Note: the PDK is modified. The flow below ran on ASAP7 with modified .lib files, in which the cells' delays, pin capacitances and power were randomly rescaled. The results are therefore not those of the original ASAP7. The other PDK files (.lef, .gds, wire RC) are unchanged.

<file path="src/rtl/velox_sched_pkg.sv">
// Shared types and helpers for the velox LED blink scheduler.
package velox_sched_pkg;

  localparam int CNTW_DEF = 4;

  typedef enum logic [1:0] {
    ST_IDLE = 2'd0,
    ST_ON   = 2'd1,
    ST_OFF  = 2'd2,
    ST_GAP  = 2'd3
  } state_t;

  // Blink unit length in clock cycles; 64-bit math so large clocks do not overflow.
  function automatic int calc_unit(input longint unsigned f_hz, input longint unsigned ms);
    return int'((f_hz * ms) / 64'd1000);
  endfunction

endpackage

</file>
<file path="src/rtl/velox_tick_div.sv">
// U-cycle prescaler: one-cycle tick every DIV cycles, restartable by a synchronous clear.
module velox_tick_div #(
  parameter int DIV = 1
) (
  input  logic clk,
  input  logic rst_n,
  input  logic clr,
  output logic tick
);

  localparam int CW = (DIV > 1) ? $clog2(DIV) : 1;
  localparam logic [CW-1:0] LAST = CW'(DIV - 1);

  logic [CW-1:0] r_cnt;

  always_ff @(posedge clk or negedge rst_n) begin
    if (!rst_n) begin
      r_cnt <= '0;
    end else if (clr || (r_cnt == LAST)) begin
      r_cnt <= '0;
    end else begin
      r_cnt <= r_cnt + 1'b1;
    end
  end

  assign tick = (r_cnt == LAST);

endmodule

</file>
<file path="src/rtl/velox_blink_sched.sv">
// Round-robin scheduler sharing one status LED among nreq blink-code requesters.
// Optional VELOX_SCHED_HEARTBEAT_EN: LED toggles every unit while idle with no request.
//   state | meaning
//   IDLE  | waiting; grants next requester at/after ptr
//   ON    | LED lit for one unit
//   OFF   | LED dark for one unit, one pulse consumed
//   GAP   | dark gap_units units, then done pulse
module velox_blink_sched
  import velox_sched_pkg::*;
#(
  parameter int clk_freq_hz = 50_000,
  parameter int unit_ms     = 250,
  parameter int gap_units   = 4,
  parameter int nreq        = 4,
  parameter int cntw        = CNTW_DEF
) (
  input  logic                 clk,
  input  logic                 rst_n,
  input  logic [nreq-1:0]      req,
  input  logic [nreq*cntw-1:0] count,
  output logic [nreq-1:0]      done,
  output logic                 busy,
  output logic                 q
);

  localparam int U   = calc_unit(longint'(clk_freq_hz), longint'(unit_ms));
  localparam int IW  = $clog2(nreq);
  localparam int IW1 = IW + 1;
  localparam int GW  = (gap_units > 1) ? $clog2(gap_units) : 1;
  localparam logic [GW-1:0] GLAST = GW'(gap_units - 1);

  if ((U < 1) || (gap_units < 1) || (nreq < 2) || (nreq > 8)) begin : g_param_chk
    $error("velox_blink_sched: illegal parameter set");
  end

  state_t            r_state, w_state_n;
  logic              r_q, w_q_n;
  logic              r_busy;
  logic [nreq-1:0]   r_done, w_done_n;
  logic [cntw-1:0]   r_rem, w_rem_n;
  logic [GW-1:0]     r_gcnt, w_gcnt_n;
  logic [IW-1:0]     r_ptr, w_ptr_n;
  logic [IW-1:0]     r_idx, w_idx_n;
  logic              w_clr, w_tick;

  logic [cntw-1:0]   w_cnt [nreq];
  logic [2*nreq-1:0] w_req2;
  logic [nreq-1:0]   w_rot;
  logic              w_any;
  logic [IW-1:0]     w_off, w_gnt, w_ptr_inc;
  logic [IW:0]       w_sum;

  for (genvar g = 0; g < nreq; g++) begin : g_cnt
    assign w_cnt[g] = count[g*cntw +: cntw];
  end

  // Rotate requests so bit 0 is the requester at ptr; lowest set bit wins.
  assign w_req2 = {req, req};
  assign w_rot  = w_req2[r_ptr +: nreq];

  always_comb begin
    w_any = 1'b0;
    w_off = '0;
    for (int j = nreq - 1; j >= 0; j--) begin
      if (w_rot[j]) begin
        w_any = 1'b1;
        w_off = IW'(j);
      end
    end
    w_sum     = {1'b0, r_ptr} + {1'b0, w_off};
    w_gnt     = (w_sum >= IW1'(nreq)) ? IW'(w_sum - IW1'(nreq)) : IW'(w_sum);
    w_ptr_inc = (w_gnt == IW'(nreq - 1)) ? '0 : w_gnt + 1'b1;
  end

  velox_tick_div #(.DIV(U)) u_tick (
    .clk   (clk),
    .rst_n (rst_n),
    .clr   (w_clr),
    .tick  (w_tick)
  );

  always_ff @(posedge clk or negedge rst_n) begin
    if (!rst_n) begin
      r_state <= ST_IDLE;
      r_q     <= 1'b0;
      r_busy  <= 1'b0;
      r_done  <= '0;
      r_rem   <= '0;
      r_gcnt  <= '0;
      r_ptr   <= '0;
      r_idx   <= '0;
    end else begin
      r_state <= w_state_n;
      r_q     <= w_q_n;
      r_busy  <= (w_state_n != ST_IDLE);
      r_done  <= w_done_n;
      r_rem   <= w_rem_n;
      r_gcnt  <= w_gcnt_n;
      r_ptr   <= w_ptr_n;
      r_idx   <= w_idx_n;
    end
  end

  always_comb begin
    w_state_n = r_state;
    w_q_n     = r_q;
    w_done_n  = '0;
    w_rem_n   = r_rem;
    w_gcnt_n  = r_gcnt;
    w_ptr_n   = r_ptr;
    w_idx_n   = r_idx;
    w_clr     = 1'b0;
    case (r_state)
      ST_IDLE: begin
`ifdef VELOX_SCHED_HEARTBEAT_EN
        if (w_tick) w_q_n = ~r_q;
`else
        w_q_n = 1'b0;
`endif
        if (w_any) begin
          w_idx_n = w_gnt;
          w_ptr_n = w_ptr_inc;
          w_rem_n = w_cnt[w_gnt];
          if (w_cnt[w_gnt] != '0) begin
            w_state_n = ST_ON;
            w_q_n     = 1'b1;
            w_clr     = 1'b1;
          end else begin
            w_done_n[w_gnt] = 1'b1;
          end
        end
      end
      ST_ON: begin
        w_q_n = 1'b1;
        if (w_tick) begin
          w_state_n = ST_OFF;
          w_q_n     = 1'b0;
          w_clr     = 1'b1;
        end
      end
      ST_OFF: begin
        w_q_n = 1'b0;
        if (w_tick) begin
          w_rem_n = r_rem - 1'b1;
          w_clr   = 1'b1;
          if (r_rem > cntw'(1)) begin
            w_state_n = ST_ON;
            w_q_n     = 1'b1;
          end else begin
            w_state_n = ST_GAP;
            w_gcnt_n  = '0;
          end
        end
      end
      ST_GAP: begin
        w_q_n = 1'b0;
        if (w_tick) begin
          if (r_gcnt == GLAST) begin
            w_state_n       = ST_IDLE;
            w_done_n[r_idx] = 1'b1;
            w_gcnt_n        = '0;
            w_clr           = 1'b1;
          end else begin
            w_gcnt_n = r_gcnt + 1'b1;
          end
        end
      end
      default: begin
        w_state_n = ST_IDLE;
        w_q_n     = 1'b0;
      end
    endcase
  end

  assign q    = r_q;
  assign busy = r_busy;
  assign done = r_done;

endmodule

</file>
<file path="config.mk">
export PLATFORM = asap7
export DESIGN_NAME = velox_blink_sched
export DESIGN_NICKNAME = d
export VERILOG_FILES = /design/src/rtl/velox_sched_pkg.sv /design/src/rtl/velox_tick_div.sv /design/src/rtl/velox_blink_sched.sv
export SDC_FILE = /design/constraint.sdc
export NUM_CORES = 1
export LEC_CHECK = 0
export ABC_AREA = 1
export BC_NLDM_LIB_FILES = /design/modified/asap7sc7p5t_AO_RVT_FF_nldm_211120.lib /design/modified/asap7sc7p5t_INVBUF_RVT_FF_nldm_220122.lib /design/modified/asap7sc7p5t_OA_RVT_FF_nldm_211120.lib /design/modified/asap7sc7p5t_SIMPLE_RVT_FF_nldm_211120.lib /design/modified/asap7sc7p5t_SEQ_RVT_FF_nldm_220123.lib
export BUFFER_PORTS_ARGS = -buffer_cell BUFx4_ASAP7_75t_R
export CAP_MARGIN = 20
export CORE_UTILIZATION = 60
export CORNER = BC
export CTS_CLUSTER_DIAMETER = 40
export CTS_CLUSTER_SIZE = 16
export DETAILED_ROUTE_END_ITERATION = 8
export GPL_ROUTABILITY_DRIVEN = 1
export GPL_TIMING_DRIVEN = 1
export PLACE_DENSITY_LB_ADDON = 0.2
export SYNTH_ARGS = -nofsm -noshare
export SYNTH_HDL_FRONTEND = slang
export SYNTH_SLANG_ARGS = --single-unit
</file>
<file path="constraint.sdc">
# times in ps, capacitances in fF
create_clock -name clk -period 550 [get_ports clk]
set_input_delay 110 -clock clk [delete_from_list [all_inputs] [get_ports clk]]
set_output_delay 110 -clock clk [all_outputs]
set_load 10 [all_outputs]
</file>
<file path="asap7_excerpts/config.mk">
# From asap7/config.mk (excerpt)
# A value set with ?= is a default, which the design's own settings replace.
export DONT_USE_CELLS          = *x1p*_ASAP7* *xp*_ASAP7*
export DONT_USE_CELLS          += SDF* ICG*
export IO_PLACER_H             ?= M4
export IO_PLACER_V             ?= M5
export MIN_ROUTING_LAYER       ?= M2
export MIN_CLK_ROUTING_LAYER   ?= M4
export MAX_ROUTING_LAYER       ?= M7
</file>
<file path="asap7_excerpts/tech.lef">
# From asap7/lef/asap7_tech_1x_201209.lef (excerpt)
LAYER M2
  TYPE ROUTING ;
  DIRECTION HORIZONTAL ;
  WIDTH 0.018 ;
  PITCH 0.045 0.036 ;
END M2
LAYER M3
  TYPE ROUTING ;
  DIRECTION VERTICAL ;
  PITCH 0.036 ;
  WIDTH 0.018 ;
END M3
LAYER M4
  TYPE ROUTING ;
  DIRECTION HORIZONTAL ;
  PITCH 0.048 ;
  WIDTH 0.024 ;
END M4
LAYER M5
  TYPE ROUTING ;
  DIRECTION VERTICAL ;
  PITCH 0.048 ;
  WIDTH 0.024 ;
END M5
LAYER M6
  TYPE ROUTING ;
  DIRECTION HORIZONTAL ;
  PITCH 0.064 ;
  WIDTH 0.032 ;
END M6
LAYER M7
  TYPE ROUTING ;
  DIRECTION VERTICAL ;
  PITCH 0.064 ;
  WIDTH 0.032 ;
  TYPE ROUTING ;
  DIRECTION VERTICAL ;
END M7
# From asap7/lef/asap7sc7p5t_28_R_1x_220121a.lef (excerpt)
SITE asap7sc7p5t
  CLASS CORE ;
  SIZE 0.054 BY 0.270 ;
END asap7sc7p5t
</file>
<file path="asap7_excerpts/setRC.tcl">
# From asap7/setRC.tcl (excerpt)
# Resistance in kohm and capacitance in fF, per um of wire. Final timing uses extracted values instead.
set_layer_rc -layer M2 -resistance 4.62311E-02 -capacitance 1.84542E-01
set_layer_rc -layer M3 -resistance 3.63251E-02 -capacitance 1.53955E-01
set_layer_rc -layer M4 -resistance 2.03083E-02 -capacitance 1.89434E-01
set_layer_rc -layer M5 -resistance 1.93005E-02 -capacitance 1.71593E-01
set_layer_rc -layer M6 -resistance 1.18619E-02 -capacitance 1.76146E-01
set_layer_rc -layer M7 -resistance 1.25311E-02 -capacitance 1.47030E-01
set_wire_rc -signal -resistance 3.23151E-02 -capacitance 1.73323E-01
set_wire_rc -clock -resistance 5.13971E-02 -capacitance 1.44549E-01
</file>
<file path="asap7_excerpts/modified/cells.lib">
/* modified .lib: these are not the original PDK's values */
/* Excerpt of the modified library that the flow read. It holds, for a selection of cell families,
   the type with the most instances after synthesis. It also covers part of the worst setup path
   after layout. Some of that path's arcs have their delay table, with only the index points near
   the path's slews and loads. Further tables are examples, with their first few index points only.
   All files have the units and conditions of the first. Other cells, attributes and tables are
   omitted. */
/* /design/modified/asap7sc7p5t_AO_RVT_FF_nldm_211120.lib (modified) */
library (asap7sc7p5t_AO_RVT_FF_nldm_211120) {
  delay_model : table_lookup;
  capacitive_load_unit (1,ff);
  leakage_power_unit : "1pW";
  time_unit : "1ps";
  voltage_unit : "1V";
  nom_voltage : 0.77;
  lu_table_template (delay_template_7x7_x1) {
    variable_1 : input_net_transition;
    variable_2 : total_output_net_capacitance;
  }
  cell (AO21x1_ASAP7_75t_R) {
    area : 0.08748;
    leakage_power () {
      value : 82.0151;
    }
    pin (Y) {
      direction : output;
      function : "(A1 * A2) + (B)";
      timing () {
        related_pin : "A1";
        timing_sense : positive_unate;
        timing_type : combinational;
        cell_rise (delay_template_7x7_x1) {
          index_1 ("5, 10");
          index_2 ("0.72, 1.44, 2.88");
          values ( \
            "13.1669, 15.5959, 19.9466", \
            "14.1044, 16.5374, 20.8823" \
          );
        }
      }
    }
    pin (A1) {
      direction : input;
      capacitance : 0.892812;
    }
    pin (A2) {
      direction : input;
      capacitance : 0.913209;
    }
    pin (B) {
      direction : input;
      capacitance : 0.913627;
    }
  }
}
/* /design/modified/asap7sc7p5t_INVBUF_RVT_FF_nldm_220122.lib (modified) */
library (asap7sc7p5t_INVBUF_RVT_FF_nldm_211120) {
  lu_table_template (delay_template_7x7_x1) {
    variable_1 : input_net_transition;
    variable_2 : total_output_net_capacitance;
  }
  cell (BUFx12f_ASAP7_75t_R) {
    area : 0.26244;
    leakage_power () {
      value : 328.772;
    }
    pin (Y) {
      direction : output;
      function : "A";
    }
    pin (A) {
      direction : input;
      capacitance : 3.74652;
    }
  }
  cell (BUFx3_ASAP7_75t_R) {
    area : 0.08748;
    pin (Y) {
      direction : output;
      function : "A";
      timing () {
        related_pin : "A";
        timing_sense : positive_unate;
        timing_type : combinational;
        cell_fall (delay_template_7x7_x1) {
          index_1 ("80, 160");
          index_2 ("5.76, 11.52");
          values ( \
            "29.1876, 33.6573", \
            "37.5106, 42.2257" \
          );
        }
      }
    }
    pin (A) {
      direction : input;
      capacitance : 0.998659;
    }
  }
  cell (INVx1_ASAP7_75t_R) {
    area : 0.04374;
    leakage_power () {
      value : 19.2436;
    }
    pin (Y) {
      direction : output;
      function : "!A";
      timing () {
        related_pin : "A";
        timing_sense : negative_unate;
        timing_type : combinational;
        cell_rise (delay_template_7x7_x1) {
          index_1 ("5, 10");
          index_2 ("0.72, 1.44, 2.88");
          values ( \
            "4.32437, 5.96865, 9.18842", \
            "5.55498, 7.36882, 10.5741" \
          );
        }
      }
    }
    pin (A) {
      direction : input;
      capacitance : 0.806785;
    }
  }
}
/* /design/modified/asap7sc7p5t_OA_RVT_FF_nldm_211120.lib (modified) */
library (asap7sc7p5t_OA_RVT_FF_nldm_211120) {
  lu_table_template (delay_template_7x7_x1) {
    variable_1 : input_net_transition;
    variable_2 : total_output_net_capacitance;
  }
  power_lut_template (power_template_7x7_x1) {
    variable_1 : input_transition_time;
    variable_2 : total_output_net_capacitance;
  }
  cell (OAI21x1_ASAP7_75t_R) {
    area : 0.11664;
    leakage_power () {
      value : 100.732;
    }
    pin (Y) {
      direction : output;
      function : "(!A1 * !A2) + (!B)";
      timing () {
        related_pin : "A1";
        timing_sense : negative_unate;
        timing_type : combinational;
        cell_rise (delay_template_7x7_x1) {
          index_1 ("5, 10");
          index_2 ("0.72, 1.44");
          values ( \
            "7.92906, 9.92164", \
            "9.4947, 11.456" \
          );
        }
      }
      internal_power () {
        related_pin : "B";
        when : "(!A1 * A2)";
        rise_power (power_template_7x7_x1) {
          index_1 ("5, 10, 20");
          index_2 ("0.72, 1.44, 2.88");
          values ( \
            "0.318315, 0.32447, 0.33303", \
            "0.310941, 0.314655, 0.322503", \
            "0.311029, 0.313848, 0.316784" \
          );
        }
      }
    }
    pin (A1) {
      direction : input;
      capacitance : 1.30117;
    }
    pin (A2) {
      direction : input;
      capacitance : 1.13287;
    }
    pin (B) {
      direction : input;
      capacitance : 1.44783;
    }
  }
}
/* /design/modified/asap7sc7p5t_SIMPLE_RVT_FF_nldm_211120.lib (modified) */
library (asap7sc7p5t_SIMPLE_RVT_FF_nldm_250407) {
  lu_table_template (delay_template_7x7) {
    variable_1 : input_net_transition;
    variable_2 : total_output_net_capacitance;
  }
  power_lut_template (power_template_7x7) {
    variable_1 : input_transition_time;
    variable_2 : total_output_net_capacitance;
  }
  cell (AND3x1_ASAP7_75t_R) {
    area : 0.08748;
    cell_leakage_power : 68.9961;
    leakage_power () {
      value : 68.9961;
    }
    pin (Y) {
      direction : output;
      function : "(A * B * C)";
    }
    pin (A) {
      direction : input;
      capacitance : 0.77092;
    }
    pin (B) {
      direction : input;
      capacitance : 0.722687;
    }
    pin (C) {
      direction : input;
      capacitance : 0.761592;
    }
  }
  cell (AND3x2_ASAP7_75t_R) {
    area : 0.10206;
    pin (Y) {
      direction : output;
      function : "(A * B * C)";
      timing () {
        related_pin : "A";
        timing_sense : positive_unate;
        timing_type : combinational;
        cell_rise (delay_template_7x7) {
          index_1 ("40, 80, 160, 320");
          index_2 ("1.44, 2.88, 5.76");
          values ( \
            "26.311, 29.068, 33.6665", \
            "32.0254, 34.7897, 39.347", \
            "39.8924, 42.8253, 47.4998", \
            "50.6875, 53.9327, 58.9154" \
          );
        }
      }
    }
    pin (A) {
      direction : input;
      capacitance : 0.771869;
    }
    pin (B) {
      direction : input;
      capacitance : 0.722555;
    }
    pin (C) {
      direction : input;
      capacitance : 0.761711;
    }
  }
  cell (NAND2x1_ASAP7_75t_R) {
    area : 0.08748;
    cell_leakage_power : 40.8928;
    leakage_power () {
      value : 40.8928;
    }
    pin (Y) {
      direction : output;
      function : "(!A) + (!B)";
    }
    pin (A) {
      direction : input;
      capacitance : 1.06819;
    }
    pin (B) {
      direction : input;
      capacitance : 1.06974;
    }
  }
  cell (NAND2x2_ASAP7_75t_R) {
    area : 0.1458;
    pin (Y) {
      direction : output;
      function : "(!A) + (!B)";
      timing () {
        related_pin : "B";
        timing_sense : negative_unate;
        timing_type : combinational;
        cell_fall (delay_template_7x7) {
          index_1 ("10, 20, 40, 80, 160");
          index_2 ("1.44, 2.88, 5.76, 11.52");
          values ( \
            "7.22394, 9.33403, 12.795, 19.5076", \
            "8.73681, 11.5229, 15.9419, 23.0033", \
            "10.4483, 14.1708, 20.0413, 29.1361", \
            "12.1386, 16.9723, 24.8504, 36.9643", \
            "13.1018, 19.5778, 29.9548, 46.1988" \
          );
        }
      }
    }
    pin (A) {
      direction : input;
      capacitance : 2.0781;
    }
    pin (B) {
      direction : input;
      capacitance : 2.19954;
    }
  }
  cell (NOR2x1_ASAP7_75t_R) {
    area : 0.08748;
    cell_leakage_power : 49.084;
    leakage_power () {
      value : 49.084;
    }
    pin (Y) {
      direction : output;
      function : "(!A * !B)";
      timing () {
        related_pin : "A";
        timing_sense : negative_unate;
        timing_type : combinational;
        cell_rise (delay_template_7x7) {
          index_1 ("5, 10");
          index_2 ("0.72, 1.44, 2.88");
          values ( \
            "8.10003, 10.3552, 14.766", \
            "9.55497, 11.8821, 16.315" \
          );
        }
      }
    }
    pin (A) {
      direction : input;
      capacitance : 1.45985;
    }
    pin (B) {
      direction : input;
      capacitance : 1.47961;
    }
  }
  cell (OR2x2_ASAP7_75t_R) {
    area : 0.08748;
    pin (Y) {
      direction : output;
      function : "(A) + (B)";
      timing () {
        related_pin : "B";
        timing_sense : positive_unate;
        timing_type : combinational;
        cell_fall (delay_template_7x7) {
          index_1 ("10, 20, 40");
          index_2 ("1.44, 2.88");
          values ( \
            "13.8182, 15.7305", \
            "16.181, 18.0826", \
            "19.7775, 21.7484" \
          );
        }
      }
    }
    pin (A) {
      direction : input;
      capacitance : 0.729131;
    }
    pin (B) {
      direction : input;
      capacitance : 0.726493;
    }
  }
  cell (OR5x1_ASAP7_75t_R) {
    area : 0.11664;
    cell_leakage_power : 48.4014;
    leakage_power () {
      value : 48.4014;
    }
    pin (Y) {
      direction : output;
      function : "(A) + (B) + (C) + (D) + (E)";
    }
    pin (A) {
      direction : input;
      capacitance : 0.720522;
    }
    pin (B) {
      direction : input;
      capacitance : 0.663547;
    }
    pin (C) {
      direction : input;
      capacitance : 0.661002;
    }
    pin (D) {
      direction : input;
      capacitance : 0.661518;
    }
    pin (E) {
      direction : input;
      capacitance : 0.713294;
    }
  }
  cell (TIEHIx1_ASAP7_75t_R) {
    area : 0.04374;
    cell_leakage_power : 0.544853;
    leakage_power () {
      value : 0.544853;
    }
    pin (H) {
      direction : output;
      function : "1";
    }
  }
  cell (XOR2x2_ASAP7_75t_R) {
    area : 0.16038;
    cell_leakage_power : 160.874;
    leakage_power () {
      value : 160.874;
    }
    pin (Y) {
      direction : output;
      function : "(A * !B) + (!A * B)";
      timing () {
        related_pin : "A";
        timing_sense : non_unate;
        timing_type : combinational;
        cell_rise (delay_template_7x7) {
          index_1 ("5, 10, 20");
          index_2 ("1.44, 2.88, 5.76");
          values ( \
            "22.0626, 24.5318, 28.7351", \
            "23.4641, 25.9372, 30.1397", \
            "25.9014, 28.3766, 32.5817" \
          );
        }
      }
      internal_power () {
        related_pin : "B";
        rise_power (power_template_7x7) {
          index_1 ("5, 10, 20");
          index_2 ("1.44, 2.88, 5.76");
          values ( \
            "0.853255, 0.862167, 0.876869", \
            "0.845176, 0.855888, 0.867522", \
            "0.8406, 0.850648, 0.863681" \
          );
        }
      }
    }
    pin (A) {
      direction : input;
      capacitance : 1.30453;
    }
    pin (B) {
      direction : input;
      capacitance : 1.41708;
    }
  }
}
/* /design/modified/asap7sc7p5t_SEQ_RVT_FF_nldm_220123.lib (modified) */
library (asap7sc7p5t_SEQ_RVT_FF_nldm_220123) {
  lu_table_template (delay_template_7x7) {
    variable_1 : input_net_transition;
    variable_2 : total_output_net_capacitance;
  }
  power_lut_template (passive_power_template_7x1) {
    variable_1 : input_transition_time;
  }
  cell (DFFASRHQNx1_ASAP7_75t_R) {
    area : 0.37908;
    leakage_power () {
      value : 125.843;
    }
    pin (QN) {
      direction : output;
      function : "IQN";
      timing () {
        related_pin : "CLK";
        timing_sense : non_unate;
        timing_type : rising_edge;
        cell_fall (delay_template_7x7) {
          index_1 ("20, 40");
          index_2 ("11.52, 23.04, 46.08");
          values ( \
            "94.5655, 128.918, 195.31", \
            "99.7176, 134.112, 200.566" \
          );
        }
      }
    }
    pin (CLK) {
      direction : input;
      capacitance : 0.598751;
      internal_power () {
        when : "(!D * !RESETN * !SETN * !QN)";
        rise_power (passive_power_template_7x1) {
          index_1 ("5, 10, 20");
          values ( \
            "0.377985, 0.372516, 0.367218" \
          );
        }
      }
    }
    pin (D) {
      direction : input;
      capacitance : 0.741881;
    }
    pin (RESETN) {
      direction : input;
      capacitance : 0.955462;
    }
    pin (SETN) {
      direction : input;
      capacitance : 1.38571;
    }
    ff (IQN,IQNN) {
      clear : "!SETN";
      clocked_on : "CLK";
      next_state : "!D";
      preset : "!RESETN";
    }
  }
}
</file>
# results with the modified .lib
The excerpt's cells in the synthesized netlist
{ "synth_cell_usage": {"columns": ["cell", "count", "area_um2"], "rows": [
  ["INVx1", 44, 1.925],
  ["DFFASRHQNx1", 32, 12.131],
  ["NAND2x1", 25, 2.187],
  ["OAI21x1", 23, 2.683],
  ["AND3x1", 17, 1.487],
  ["XOR2x2", 16, 2.566],
  ["AO21x1", 11, 0.962],
  ["NOR2x1", 10, 0.875],
  ["AND3x2", 9, 0.919],
  ["NAND2x2", 7, 1.021],
  ["OR5x1", 7, 0.816],
  ["OR2x2", 4, 0.350],
  ["BUFx12f", 2, 0.525],
  ["TIEHIx1", 1, 0.044],
  ["types not in the excerpt (18)", 60, 7.334],
  ["all cells", 268, 35.823]
]} }

Cell delays on the worst setup path of the routed design
With extracted wires. A load is pins plus wire; the timer also models wire resistance, so a delay can differ from the table's value at that load.
{ "layout_launch": {"kind": "reg2reg", "launch_clk_at_ps": 36.1} }
{ "layout_path_arcs": {"columns": ["cell", "pins", "edge_in_out", "wire_delay_in_ps", "in_slew_ps", "fanout", "load_cap_fF", "arc_delay_ps", "t_out_ps"], "rows": [
  ["DFFASRHQNx1", "CLK->QN", "rise->fall", 0.0, 23.0, 7, 13.55, 100.3, 136.4],
  ["BUFx3", "A->Y", "fall->fall", 0.8, 100.1, 5, 8.70, 33.2, 170.4],
  ["AND2x2", "A->Y", "fall->fall", 1.0, 19.0, 1, 1.32, 17.9, 189.2],
  ["OAI21x1", "A1->Y", "fall->rise", 0.1, 6.6, 1, 1.08, 9.4, 198.8],
  ["NAND2x1", "A->Y", "rise->fall", 0.0, 22.1, 1, 1.57, 11.4, 210.2],
  ["OAI21x1", "A2->Y", "fall->rise", 0.3, 13.6, 2, 5.24, 22.0, 232.4],
  ["NAND2x2", "B->Y", "rise->fall", 0.4, 38.7, 1, 2.24, 12.3, 245.1],
  ["NAND2x2", "B->Y", "fall->rise", 0.2, 16.4, 16, 20.86, 39.5, 284.8],
  ["NAND2x2", "B->Y", "rise->fall", 2.1, 103.1, 6, 7.12, 29.1, 316.0],
  ["AND2x4", "A->Y", "fall->fall", 0.4, 43.6, 1, 1.23, 22.0, 338.4],
  ["OAI21x1", "A2->Y", "fall->rise", 0.1, 5.9, 1, 1.11, 9.2, 347.7],
  ["NAND2x1", "B->Y", "rise->fall", 0.1, 13.4, 2, 2.00, 11.3, 359.1],
  ["OR2x2", "B->Y", "fall->fall", 0.3, 15.4, 2, 1.92, 15.7, 375.0],
  ["OAI21x1", "A2->Y", "fall->rise", 0.1, 7.3, 16, 18.41, 53.7, 428.8],
  ["AND3x2", "A->Y", "rise->rise", 4.4, 121.6, 1, 0.94, 35.1, 468.3]
]} }
{ "layout_path_end": {"arrival_ps": 468.3, "t_required_ps": 571.2, "setup_slack_ps": 102.8} }

# results with the modified .lib
==> results.cfg <==
[global_routing]
overflow = 0
grt_pass1_wl_um = 932
grt_pass1_vias = 2193
grt_max_degree = 33
grt_usage = 0.07301

[placed_design]
dp_hpwl_um = 446.2
gp_congestion = 0.5615
io_buffers = 27

[floorplan]
dieArea_um2 = 94.60
dieHeight_um = 9.726
core_area_um2 = 57.97
io_pins = 28
initial_utilization = 0.6180
placementRows = 28
die_w_um = 9.726

[drt]
vias = 2398
m4WireLength_um = 33
dr.first_iter.drc_count = 35
wirelength_um = 540
wirelength_m2_um = 217
wl_per_cell_um = 1.406
routed-wl-m3_um = 272
route.detailed.drc = 0
dr.pass1.iters = 2
viasPerCell = 6.245
detail-route-antenna-nets = 0

[final_layout]
diodes = 0
fillers = 331
final_util = 0.7125
layout-drive-gt1-share = 0.3110
area_growth_pct = 15.30
nets = 349
regArea_um2 = 12.13
multi_input_area_um2 = 20.43

[worst_setup_path]
critical_path_arrival_ps = 468
critPathKind = register to register
start_kind = register
rrSetupSlack_ps = 103
rr_worst_depth = 14
r2r-start = r_ptr[0]
cp_max_fo = 16
worstReg2RegEnd = u_tick.r_cnt[5]
critPathCaptureType = register
critPathRequiredTime_ps = 571

[clock_tree]
cts_tree = done
numClockSinks = 32
cts_hold_buf = 0
cts_resized = 0
clk_path_buf_depth = 2
postCtsSetupBuffers = 0
root_buffer = BUFx2
cts_made_buffers = 5
htree_num_levels = 2
insertion_delay_ps = 36
cts.clk_slew.worst_paths_ps = 23

[synthesis]
yosysSeqAreaShare = 0.3386
yosysWarnings = 1
synth_largest_area_cell = DFFASRHQNx1
syn_avg_cell_area_um2 = 0.1337
syn_inst = 268
yosys-top-cells-area = DFFASRHQNx1, OAI21x1, XOR2x2
synthDistinctLibCells = 32
synth_top_area_frac = 0.3386
ys_seq_elements = 32
syn-cell-area_um2 = 35.82

[worst_hold_path]
hold_path_end = done[1]
worstHoldStart = r_idx[0]
min_path_cells = 1
worstHoldPathType = register to register

[timing]
relSlewSlack = 0.6200
fin_crit_sh = 0.8130
report.final.slew_viol_count = 0
setup_tns_ps = 0
finalSetupViolCount = 0
fmax_mhz = 2236
clock_skew_ps = 3.724
hold_viol = 0
rsz0062_at_grt = no
tightest_slew_ps = 121.6
period_minus_slack_ps = 447.2

[outcome]
status = finished clean

[power_and_ir_drop]
total_power_mw = 0.1489
switchingPower_mw = 0.05320
combPwrFrac = 0.186
p_seq_frac = 0.423
swShare = 0.3572
p_leak_nw = 19.76
power_density_nw_per_um2 = 3606
vdd_drop_max_uv = 1343
p_int_mw = 0.09572
pwr-share-clk = 0.391

[run]
drv_cap = 0
==> worst max-delay path by stage <==
stage / to / slack (ps) / from / depth (start not counted)
3_3_place_gp: u_tick.r_cnt[2] / 104 / req[1] / 14
5_1_grt: u_tick.r_cnt[5] / 86 / r_ptr[0] / 14
2_1_floorplan: u_tick.r_cnt[10] / 189 / req[3] / 15
4_1_cts: u_tick.r_cnt[5] / 102 / r_ptr[0] / 14
3_5_place_dp: u_tick.r_cnt[5] / 99 / req[1] / 14
6_report: u_tick.r_cnt[5] / 103 / r_ptr[0] / 14
==> critical path, stage by stage, from the launching register on <==
cell and delay, ps:
DFFASRHQNx1 100, BUFx3 33, AND2x2 18, OAI21x1 9, NAND2x1 11, OAI21x1 22
NAND2x2 12, NAND2x2 40, NAND2x2 29, AND2x4 22, OAI21x1 9, NAND2x1 11
OR2x2 16, OAI21x1 54, AND3x2 35
==> synth_stat cells, drive strengths merged <==
| cell | number |
|---|---|
| NAND3 | 2 |
| OAI22 | 5 |
| TIEHI | 1 |
| AO32 | 2 |
| NOR2 | 14 |
| XOR2 | 16 |
| OR4 | 4 |
| OR5 | 7 |
| OAI21 | 23 |
| AO221 | 1 |
| OA21 | 4 |
| AND2 | 17 |
| BUF | 7 |
| AND3 | 27 |
| OR3 | 2 |
| NAND2 | 32 |
| AO21 | 11 |
| AOI22 | 3 |
| DFFASRHQN | 32 |
| AOI21 | 8 |
| INV | 46 |
| OR2 | 4 |
==> stage by stage <==
stage	instances	instance area, µm²	worst slack, ps	hold slack [ps]
3_5_place_dp	376	40.52	99.50	55.80
2_1_floorplan	299	37.18	189.2	53.00
6_report	384	41.31	102.8	56.21
4_1_cts	384	41.31	101.8	55.76
3_3_place_gp	376	40.52	103.7	56.02
5_1_grt	384	41.31	86.36	57.96
==> cell families after synthesis <==
kind of cell / share of synthesized area
xor gates and xnor gates: 0.07163
DFF: 0.3386
AOI/OAI and AO/OA: 0.1823
other: 0.001221
buffers and inverters: 0.08995
and+or+nand+nor: 0.3162
==> power by group through the flow <==
stage	Clock (mW)	Combinational, mW	Sequential, mW
2_1_floorplan	0	0.0198	0.0651
3_3_place_gp	0	0.0275	0.0651
3_5_place_dp	0	0.0276	0.0651
4_1_cts	0.0588	0.0277	0.0629
5_1_grt	0.0613	0.0290	0.0629
6_report	0.0583	0.0277	0.0629
==> final cells by class <==
type                            instances  area share
Multi-Input combinational cell        182      0.4945
Clock buffer                            7     0.01730
Tie cell                               32     0.03389
Tap cell                               56     0.03953
Sequential cell                        32      0.2937
Clock inverter                          1    0.001765
Timing Repair Buffer                   28     0.06883
Inverter                               46     0.05048
==> sequential cells by signal, summed over array words and instances (netlist names) <==
register and count:
u_tick.r_cnt 14, r_rem 4, q 1, busy 1, r_state 2, r_ptr 2
r_idx 2, r_gcnt 2, done 4
==> routing by layer <==
layer,track usage,vias up,share of wire
M1,-,964,-
M2,0.1776,1294,0.40
M3,0.1398,114,0.50
M4,0.01814,26,0.061
M5,0.02023,0,0.031
M6,0,0,0
M7,0,-,0
==> cell usage in the layout (no fill, tap or decap), types with 8 or more instances in the layout <==
master	synthesis	routed
AND2x2	13	13
AND3x1	17	17
AND3x2	9	9
AO21x1	11	11
AOI21x1	8	8
BUFx4	0	27
DFFASRHQNx1	32	32
INVx1	44	44
NAND2x1	25	25
NOR2x1	10	10
OAI21x1	23	23
TIEHIx1	1	32
XOR2x2	16	16
No activity file was read; power rests on OpenSTA's default activity.
